## src/rtl/step_controller.sv

```systemverilog
// Single-step / free-run clock-enable generator for a microcoded control unit.
// Debounced manual stepping, divided free-run strobe and a sticky halt.
module step_controller #(
  parameter int unsigned DEBOUNCE_CYCLES = 4,
  parameter int unsigned RATE_DIV        = 4
) (
  input  logic       CLK,
  input  logic       RST,
  input  logic       run_mode,
  input  logic       step_btn,
  input  logic       halt,
  output logic       ctrl_en,
  output logic       halted,
  output logic [7:0] pulse_count
);

  typedef enum logic [1:0] {
    IDLE_STEP = 2'd0,
    FREE_RUN  = 2'd1,
    HALTED    = 2'd2
  } state_e;

  localparam logic [7:0] DB_LAST  = 8'(DEBOUNCE_CYCLES - 1);
  localparam logic [7:0] DIV_LAST = 8'(RATE_DIV - 1);

  logic       mode_meta_q, mode_sync_q;
  logic       btn_meta_q, btn_sync_q;
  logic       btn_db_q, btn_db_d;
  logic       btn_db_prev_q;
  logic [7:0] db_cnt_q, db_cnt_d;
  logic [7:0] div_q, div_d;
  state_e     state_q, state_d;
  logic       ctrl_en_q, ctrl_en_d;
  logic       halted_q, halted_d;
  logic [7:0] pcnt_q, pcnt_d;
  logic       step_evt;

  always_ff @(posedge CLK or posedge RST) begin
    if (RST) begin
      mode_meta_q   <= 1'b0;
      mode_sync_q   <= 1'b0;
      btn_meta_q    <= 1'b0;
      btn_sync_q    <= 1'b0;
      btn_db_q      <= 1'b0;
      btn_db_prev_q <= 1'b0;
      db_cnt_q      <= 8'd0;
      div_q         <= 8'd0;
      state_q       <= IDLE_STEP;
      ctrl_en_q     <= 1'b0;
      halted_q      <= 1'b0;
      pcnt_q        <= 8'd0;
    end else begin
      mode_meta_q   <= run_mode;
      mode_sync_q   <= mode_meta_q;
      btn_meta_q    <= step_btn;
      btn_sync_q    <= btn_meta_q;
      btn_db_q      <= btn_db_d;
      btn_db_prev_q <= btn_db_q;
      db_cnt_q      <= db_cnt_d;
      div_q         <= div_d;
      state_q       <= state_d;
      ctrl_en_q     <= ctrl_en_d;
      halted_q      <= halted_d;
      pcnt_q        <= pcnt_d;
    end
  end

  // A level change is accepted after DEBOUNCE_CYCLES consecutive mismatches.
  always_comb begin
    btn_db_d = btn_db_q;
    db_cnt_d = 8'd0;
    if (btn_sync_q != btn_db_q) begin
      if (db_cnt_q == DB_LAST) begin
        btn_db_d = btn_sync_q;
      end else begin
        db_cnt_d = db_cnt_q + 8'd1;
      end
    end
  end

  assign step_evt = btn_db_q & ~btn_db_prev_q;

  // Halt wins over everything; a mode change cancels divider and step alike.
  always_comb begin
    state_d   = state_q;
    div_d     = 8'd0;
    ctrl_en_d = 1'b0;
    halted_d  = halted_q;
    unique case (state_q)
      IDLE_STEP: begin
        if (halt) begin
          state_d  = HALTED;
          halted_d = 1'b1;
        end else if (mode_sync_q) begin
          state_d = FREE_RUN;
        end else begin
          ctrl_en_d = step_evt;
        end
      end
      FREE_RUN: begin
        if (halt) begin
          state_d  = HALTED;
          halted_d = 1'b1;
        end else if (!mode_sync_q) begin
          state_d = IDLE_STEP;
        end else if (div_q == DIV_LAST) begin
          ctrl_en_d = 1'b1;
        end else begin
          div_d = div_q + 8'd1;
        end
      end
      HALTED: begin
        halted_d = 1'b1;
      end
      default: begin
        state_d = IDLE_STEP;
      end
    endcase
  end

  assign pcnt_d = pcnt_q + {7'd0, ctrl_en_q};

  assign ctrl_en     = ctrl_en_q;
  assign halted      = halted_q;
  assign pulse_count = pcnt_q;

endmodule

```

## config.mk

```make
export PLATFORM = ihp-sg13g2
export DESIGN_NAME = step_controller
export DESIGN_NICKNAME = d
export VERILOG_FILES = /design/src/rtl/step_controller.sv
export SDC_FILE = /design/constraint.sdc
export NUM_CORES = 1
export LEC_CHECK = 0
export BUFFER_PORTS_ARGS = -buffer_cell sg13g2_buf_2
export CAP_MARGIN = 0
export CORE_ASPECT_RATIO = 1.1
export CORE_MARGIN = 18
export CORE_UTILIZATION = 45
export DETAILED_ROUTE_END_ITERATION = 10
export HOLD_SLACK_MARGIN = 0.12
export PLACE_DENSITY = 0.68
export SLEW_MARGIN = 25
export SYNTH_ARGS = -nofsm -noshare
export SYNTH_HDL_FRONTEND = slang
export SYNTH_SLANG_ARGS = --single-unit
```

## constraint.sdc

```tcl
create_clock -name CLK -period 1.2 [get_ports CLK]
set_clock_uncertainty 0.05 [all_clocks]
set_input_delay 0.12 -clock CLK [delete_from_list [all_inputs] [get_ports CLK]]
set_output_delay 0.12 -clock CLK [all_outputs]
set_load 0.1 [all_outputs]
```

[Word level (Yosys, flattened, before mapping)]
Index checks and enable logic that the tools add are counted.
Storage, ports and cells
  register bits after elaboration: 34
  bits of input ports: 5
  output and inout bits: 10
  logic and storage cells: 51
Cells by class
  $add $sub $neg: 3
  equal/unequal tests: 8
  muxes and demuxes: 19
  bitwise operators: 3
  reductions and logical operators: 6
Operator list (number)
  2-to-1 mux 8 bit: 6
  adder 8 x 1 -> 8 bit (second input constant): 2
  equality test 8 x 2 -> 1 bit (second input constant): 2
  adder 8 x 1 -> 8 bit: 1
  2-to-1 mux 2 bit: 4
  2-to-1 mux 1 bit: 6
  != test 3 bit (second input constant): 2
  case mux 2 bit (3 select lines): 1
  case mux 1 bit (2 select lines): 2
  AND reduction 2 bit: 2
  AND reduction 3 bit: 1
  equality test 2 x 1 -> 1 bit (second input constant): 1
  equality test 2 bit (second input constant): 1
  logical NOT 2 bit: 1
  != test 2 x 1 -> 1 bit (second input constant): 1
  inverter 1 bit: 2
  nonzero test 2 bit: 1
  OR reduction 2 bit: 1
  bitwise AND 1 bit: 1
  != test 1 bit: 1

[Logic depth before layout (Yosys ltp)]
Gate-level depths: netlist of run 1.
  depth after elaboration: 5
  mapped depth: 4
  gate-level depth less buffers: 3

[Worst setup path after synthesis of run 1]
OpenSTA, ideal clock, no wires.
  path type: reg-to-reg
  start: reg ctrl_en_q (netlist: ctrl_en)
  end: reg pcnt_q[7] (netlist: pulse_count[7])
  library setup time: 0.137 ns
  data arrival time: 1.035 ns
  data required time: 1.013 ns
  path slack: -0.022 ns
  stages on the path, launching flop included: 4
  buffers on the path: 0
  clock period less this slack: 1.222 ns
  cells stage by stage: dfrbpq_1 and4_1 nand4_1 xnor2_1
Between the ends
  longest elaborated chain between the ends: 1
RTL lines
  start, declared: RTL line 33  | logic ctrl_en_q, ctrl_en_d;
  start signal, assigned: RTL line 62  | ctrl_en_q <= ctrl_en_d;
  adder 8 x 1 -> 8 bit: RTL line 121  | assign pcnt_d = pcnt_q + {7'd0, ctrl_en_q};
  named net pcnt_d[7]: RTL line 35  | logic [7:0] pcnt_q, pcnt_d;
  end signal, assigned: RTL line 64  | pcnt_q <= pcnt_d;
  end, declared: RTL line 35
The timed path passes the listed nets, and every way through them passes these cells.
A chain may end at the register's enable or synchronous reset.

[Final worst setup path of run 1]
  start: reg div_q[0]
  end: reg div_q[6]
Between the ends
  longest elaborated chain between the ends: 5
  elaborated cells on any way between the ends: 6
  those cells by class: add/sub: 1; eq/ne: 1; mux: 4
RTL lines
  start, declared: RTL line 31  | logic [7:0] div_q, div_d;
  start signal, assigned: RTL line 60  | div_q <= div_d;
  adder 8 x 1 -> 8 bit / equality test 8 x 2 -> 1 bit (equally long branches): RTL line 109, 106
  2-to-1 mux 8 bit (*): RTL line 106  | end else if (div_q == DIV_LAST) begin
  2-to-1 mux 8 bit (*): RTL line 104  | end else if (!mode_sync_q) begin
  2-to-1 mux 8 bit (*): RTL line 101  | if (halt) begin
  2-to-1 mux 8 bit (*): RTL line 89  | unique case (state_q)
  named net div_d[6]: RTL line 31
Mark *: on every way through the listed nets, which the timed path passes. The rest lies on a longest branch.

==> results of run 1 <==
Yosys cell counts:
library cell  instances  share of area, %
a21oi_1               4               1.4
and2_2                1              0.41
and4_1                2               1.1
or2_1                 3               1.0
a221oi_1              2               1.1
or3_1                 5               2.4
nand2_1               8               2.2
inv_1                 4              0.82
xor2_1                5               2.7
nand3b_1              1              0.48
nand4_1               5               2.0
nand3_1               7               2.4
mux2_1                2               1.4
dfrbpq_1             34                63
or4_1                 1              0.55
nor4_1                3               1.2
nor3_1                2              0.68
o21ai_1               5               1.7
buf_8                 1              0.89
buf_2                 1              0.34
nor2_1               10               2.7
and2_1                4               1.4
a21o_1                1              0.48
nand2b_1              5               1.7
xnor2_1              11               6.0
nor2b_1               1              0.34
stage by stage:
step	util [%]	setup WS, ps	hold WS (ps)	power [W]
6_report	52.2	150	146	0.00236
5_1_grt	52.2	63.4	153	0.00245
4_1_cts	52.2	145	148	0.00238
3_5_place_dp	48.6	160	137	0.00182
3_3_place_gp	48.6	254	135	0.00181
2_1_floorplan	-	0.889	102	0.00177
final timing paths:
path	cells past startpoint	endpoint	start
max	3	div_q[6]	div_q[0]
min	0	mode_sync_q	mode_meta_q
max reg2reg	3	div_q[6]	div_q[0]
min reg2reg	0	mode_sync_q	mode_meta_q
max in group asynchronous	3	db_cnt_q[1]	RST
min in group asynchronous	2	btn_db_q	RST
sequential cells by signal, summed over array words and instances, names as in the netlist:
| register | count |
|---|---|
| pulse_count | 8 |
| btn_sync_q | 1 |
| btn_meta_q | 1 |
| ctrl_en | 1 |
| state_q | 2 |
| db_cnt_q | 8 |
| mode_meta_q | 1 |
| btn_db_q | 1 |
| mode_sync_q | 1 |
| div_q | 8 |
| btn_db_prev_q | 1 |
| halted | 1 |
cell type report:
type,instances,share of cell area [%]
multi-input cells,88,31.1
clock inverters,6,1.08
repair buffers,22,7.62
inverters,4,0.720
flip-flops and latches,34,55.2
clock buffers,9,4.32
report_power, final:
group | internal [W] | switching [W]
Combinational | 0.0000660 | 0.0000818
Sequential | 0.00161 | 0.0000454
Clock | 0.000289 | 0.000264
Total | 0.00196 | 0.000391
cells by family (layout without fill, tap and decap cells):
kind of cell	Yosys count	in the layout	share of synthesized area [%]
XOR/XNOR	16	16	8.73
AO/OA/AOI/OAI	12	12	4.64
AND/OR/NAND/NOR	58	58	20.6
flip-flops	34	34	62.6
buffers and inverters	6	41	2.05
multiplexers	2	2	1.36
per-layer routing:
layer	global-route usage [%]	routed length, um	part of all wire, %	up-vias
Metal1	-	-	-	535
Metal2	10.9	1980	53	450
Metal3	7.47	1730	47	4
Metal4	0	7	0.19	0
Metal5	0	0	0	-
==> impl_metrics.tcl, run 1 <==
set metrics [dict create \
    antenna_found_initial 0 \
    synth_cell_types 26 \
    drt_iter0_drc 33 \
    cts_tree "done" \
    cp_max_fo 7 \
    max_slew_margin_pct 86.6 \
    die_w_um 109 \
    end_kind "flop" \
    ys_seq_area_share_pct 62.6 \
    status "finished, final reports clean" \
    leakage_nw 188 \
    initial_core_util_pct 45.9 \
    crit_path_top_delay_cell "nand4_1" \
    rsz0062_at_grt "false" \
    grt_usage_pct 4.48 \
    diodes 0 \
    firstDrtPassIters 4 \
    design_area_sq_mm 0.00302 \
    overflow 0 \
    grt_max_degree 9 \
    final_common_cell "dfrbpq_1" \
    final_nets 164 \
    die_height_um 117 \
    synthCells 128 \
    port_buffers 14 \
    crit_path_start_kind "flop" \
    grt_pass1_wl_um 6130 \
    grt_pass1_vias 1041 \
    num_rows 21 \
    ys_ff_latch 34 \
    critPathTopFamily "simple AND/OR/NAND/NOR gates" \
    ant_nets 0 \
    hp-class "flop to flop" \
    yosys_warnings 1 \
    fmax_mhz 953 \
    cp.required_ps 1230 \
    drt-total-wl_um 3720 \
    post_dp_cell_area_sq_mm 0.00281 \
    area.growth.synth_to_final_pct 13.7 \
    wl_per_cell_um 22.8 \
    layoutNonFillerInstCount 163 \
    drv_fanout 0 \
    io_pins 15 \
    clock_path_buffers 2 \
    fp.dieArea_sq_mm 0.0127 \
    syn_area_sq_mm 0.00266 \
    place_hpwl_um 2670 \
    cts_made_buffers 9 \
    cap_violations 0 \
    synth_fp_nets 133 \
    final_cell_mix "dfrbpq_1 (32), buf_2 (15), xnor2_1 (11), inv_1 (10), nor2_1 (10)" \
    cp.arrival_ps 1080 \
    regArea_sq_mm 0.00167 \
    tightestPinTransition_ps 336 \
    cts.clk_slew.worst_paths_ps 40 \
    maxSlewViolCount 0 \
    path_cells "nand4_1 -> or3_1 -> a21oi_1" \
    core_sq_mm 0.00579 \
    multi_input_area_sq_um 940 \
    clk_latency_ps 220 \
    max_stage_delay_ps 320 \
    htree_levels 3 \
    tapCellCount 0 \
    clock_sinks 34 \
    root_buffer "buf_4" \
    vias 989 \
    setup_tns_ps 0 \
    reg2reg_slack_ps 150 \
    routed_via_density 6.07 \
    cp_num_buf_inv 0 \
    irDropWorstVdd_mv 3.56 \
    critPathKind "flop to flop" \
    p_per_area_mw_per_mm2 779 \
    gp_congestion 0.499 \
    post-cts-setup-buffer-count 0 \
    setup_viol 0 \
    timing.final.crit_share_pct 87.5 \
    drc 0 \
    dp_cells 145 \
    min_period_ps 1050 \
    hold_violations 0 \
    layout-drive-gt1-share_pct 17.2 \
    ctsHoldBuffers 3 \
    fill_cells 318 \
    synth.avg_cell_area_sq_um 20.8 \
    ctsResizeCount 0 \
]
Note: power is estimated with default switching activity, not from simulation.
==> run 2: changes to the inputs <==
==> constraint.sdc (replaced) <==
create_clock -name CLK -period 1.2 [get_ports CLK]
set_clock_uncertainty 0.05 [all_clocks]
set_input_delay 0.12 -clock CLK [delete_from_list [all_inputs] [get_ports CLK]]
set_output_delay 0.12 -clock CLK [all_outputs]
set_load 0.005 [all_outputs]
==> run 2 against run 1 <==
Compared with the run above:
- via count is 1.6% higher
- highest routed layer unchanged
- critical path depth unchanged
- sequential share of layout area hardly changed
- cell count grew 1.2%
- critical path type unchanged
==> impl_metrics.tcl, run 2 (same netlist as run 1, synthesis figures left out) <==
set metrics [dict create \
    drv_fanout 0 \
    grt_pass1_wl_um 6180 \
    initial_core_util_pct 45.9 \
    clk_latency_ps 220 \
    hp-class "flop to flop" \
    ctsResizeCount 0 \
    tapCellCount 0 \
    end_kind "flop" \
    critPathKind "flop to flop" \
    cp.arrival_ps 1100 \
    status "finished, final reports clean" \
    cap_violations 0 \
    p_sw_share_pct 16.5 \
    wl_metal3_um 1480 \
    drt_iter0_drc 42 \
    p_clk_share_pct 23.9 \
    cts_tree "done" \
    ant_nets 0 \
    layout_setup_ws_ps 140 \
    p_per_area_mw_per_mm2 778 \
    max_slew_margin_pct 86.1 \
    grt_usage_pct 4.56 \
    num_rows 21 \
    fmax_mhz 943 \
    cts.clk_slew.worst_paths_ps 40 \
    place_hpwl_um 2570 \
    cp_num_buf_inv 0 \
    rsz0062_at_grt "false" \
    p_int_w 0.00196 \
    crit_path_start_kind "flop" \
    leakage_nw 186 \
    die_w_um 109 \
    final_nets 166 \
    routed-wl-metal4_um 88 \
    drc 0 \
    htree_levels 3 \
    cts_made_buffers 9 \
    ctsHoldBuffers 3 \
    final_cell_mix "dfrbpq_1 (34), buf_2 (14), xnor2_1 (11), inv_1 (10), nor2_1 (10)" \
    die_height_um 117 \
    core_sq_mm 0.00579 \
    combPwrFrac_pct 5.9 \
    firstDrtPassIters 4 \
    cp_max_fo 7 \
    critPathTopFamily "simple AND/OR/NAND/NOR gates" \
    fp.dieArea_sq_mm 0.0127 \
    io_pins 15 \
    diodes 0 \
    grt_pass1_vias 1016 \
    layout-drive-gt1-share_pct 14.5 \
    drt-total-wl_um 3640 \
    maxSlewViolCount 0 \
    irDropWorstVdd_mv 4.47 \
    setup_viol 0 \
    area.growth.synth_to_final_pct 13.4 \
    p_seq_share_pct 70.3 \
    final_common_cell "dfrbpq_1" \
    clock_path_buffers 2 \
    fin_util_pct 52.1 \
    cp.required_ps 1240 \
    antenna_found_initial 0 \
    crit_path_top_delay_cell "nand4_1" \
    preCtsSetupSlack_ps 162 \
    wl_metal2_um 2070 \
    clock_sinks 34 \
    gp_congestion 0.475 \
    setup_tns_ps 0 \
    post-cts-setup-buffer-count 0 \
    overflow 0 \
    root_buffer "buf_4" \
    tightestPinTransition_ps 349 \
    min_period_ps 1060 \
    max_stage_delay_ps 330 \
    timing.final.crit_share_pct 88.4 \
    port_buffers 14 \
    path_cells "nand4_1 -> or3_1 -> a21oi_1" \
    grt_max_degree 9 \
    routed_via_density 6.09 \
    hold_violations 0 \
    wl_per_cell_um 22.0 \
    p_sw_w 0.000388 \
    vias 1005 \
]
## run 2: final timing paths
path,startpoint,end,slack (ps),cells past startpoint
max in group asynchronous,RST,db_cnt_q[2],690,3
max reg2reg,div_q[0],div_q[5],140,3
min reg2reg,mode_meta_q,mode_sync_q,140,0
min,mode_meta_q,mode_sync_q,140,0
max,div_q[0],div_q[5],140,3
min in group asynchronous,RST,ctrl_en,160,2
## run 2: power by group through the flow
| stage | clock network, W | logic (W) | registers [W] |
|---|---|---|---|
| detailed placement | 0 | 0.000131 | 0.00167 |
| floorplan | 0 | 0.0000971 | 0.00166 |
| global route | 0.000626 | 0.000158 | 0.00166 |
| global placement | 0 | 0.000128 | 0.00167 |
| CTS | 0.000579 | 0.000138 | 0.00165 |
| finish | 0.000561 | 0.000138 | 0.00165 |
## run 2: layout make-up
cell class	count	area, sq um
Fill cell	324	2770
Sequential cell	34	1670
Multi-Input combinational cell	88	940
Timing Repair Buffer	24	227
Clock buffer	9	131
Clock inverter	6	32.7
Inverter	4	21.8
## run 2: layer usage
metal	vias up	part of all wire [%]	GRT usage, %
Metal1	543	-	-
Metal2	440	57	13.0
Metal3	22	41	6.22
Metal4	0	2.4	0
Metal5	-	0	0
## run 2: per-stage QoR
stage	hold slack [ps]	instances	instance area (sq um)	total power [W]
final	145	165	3020	0.00235
after global routing	149	165	3020	0.00244
after CTS	146	165	3020	0.00237
after detailed placement	136	147	2810	0.00180
after global placement	135	147	2810	0.00179
after floorplan	102	128	2660	0.00176
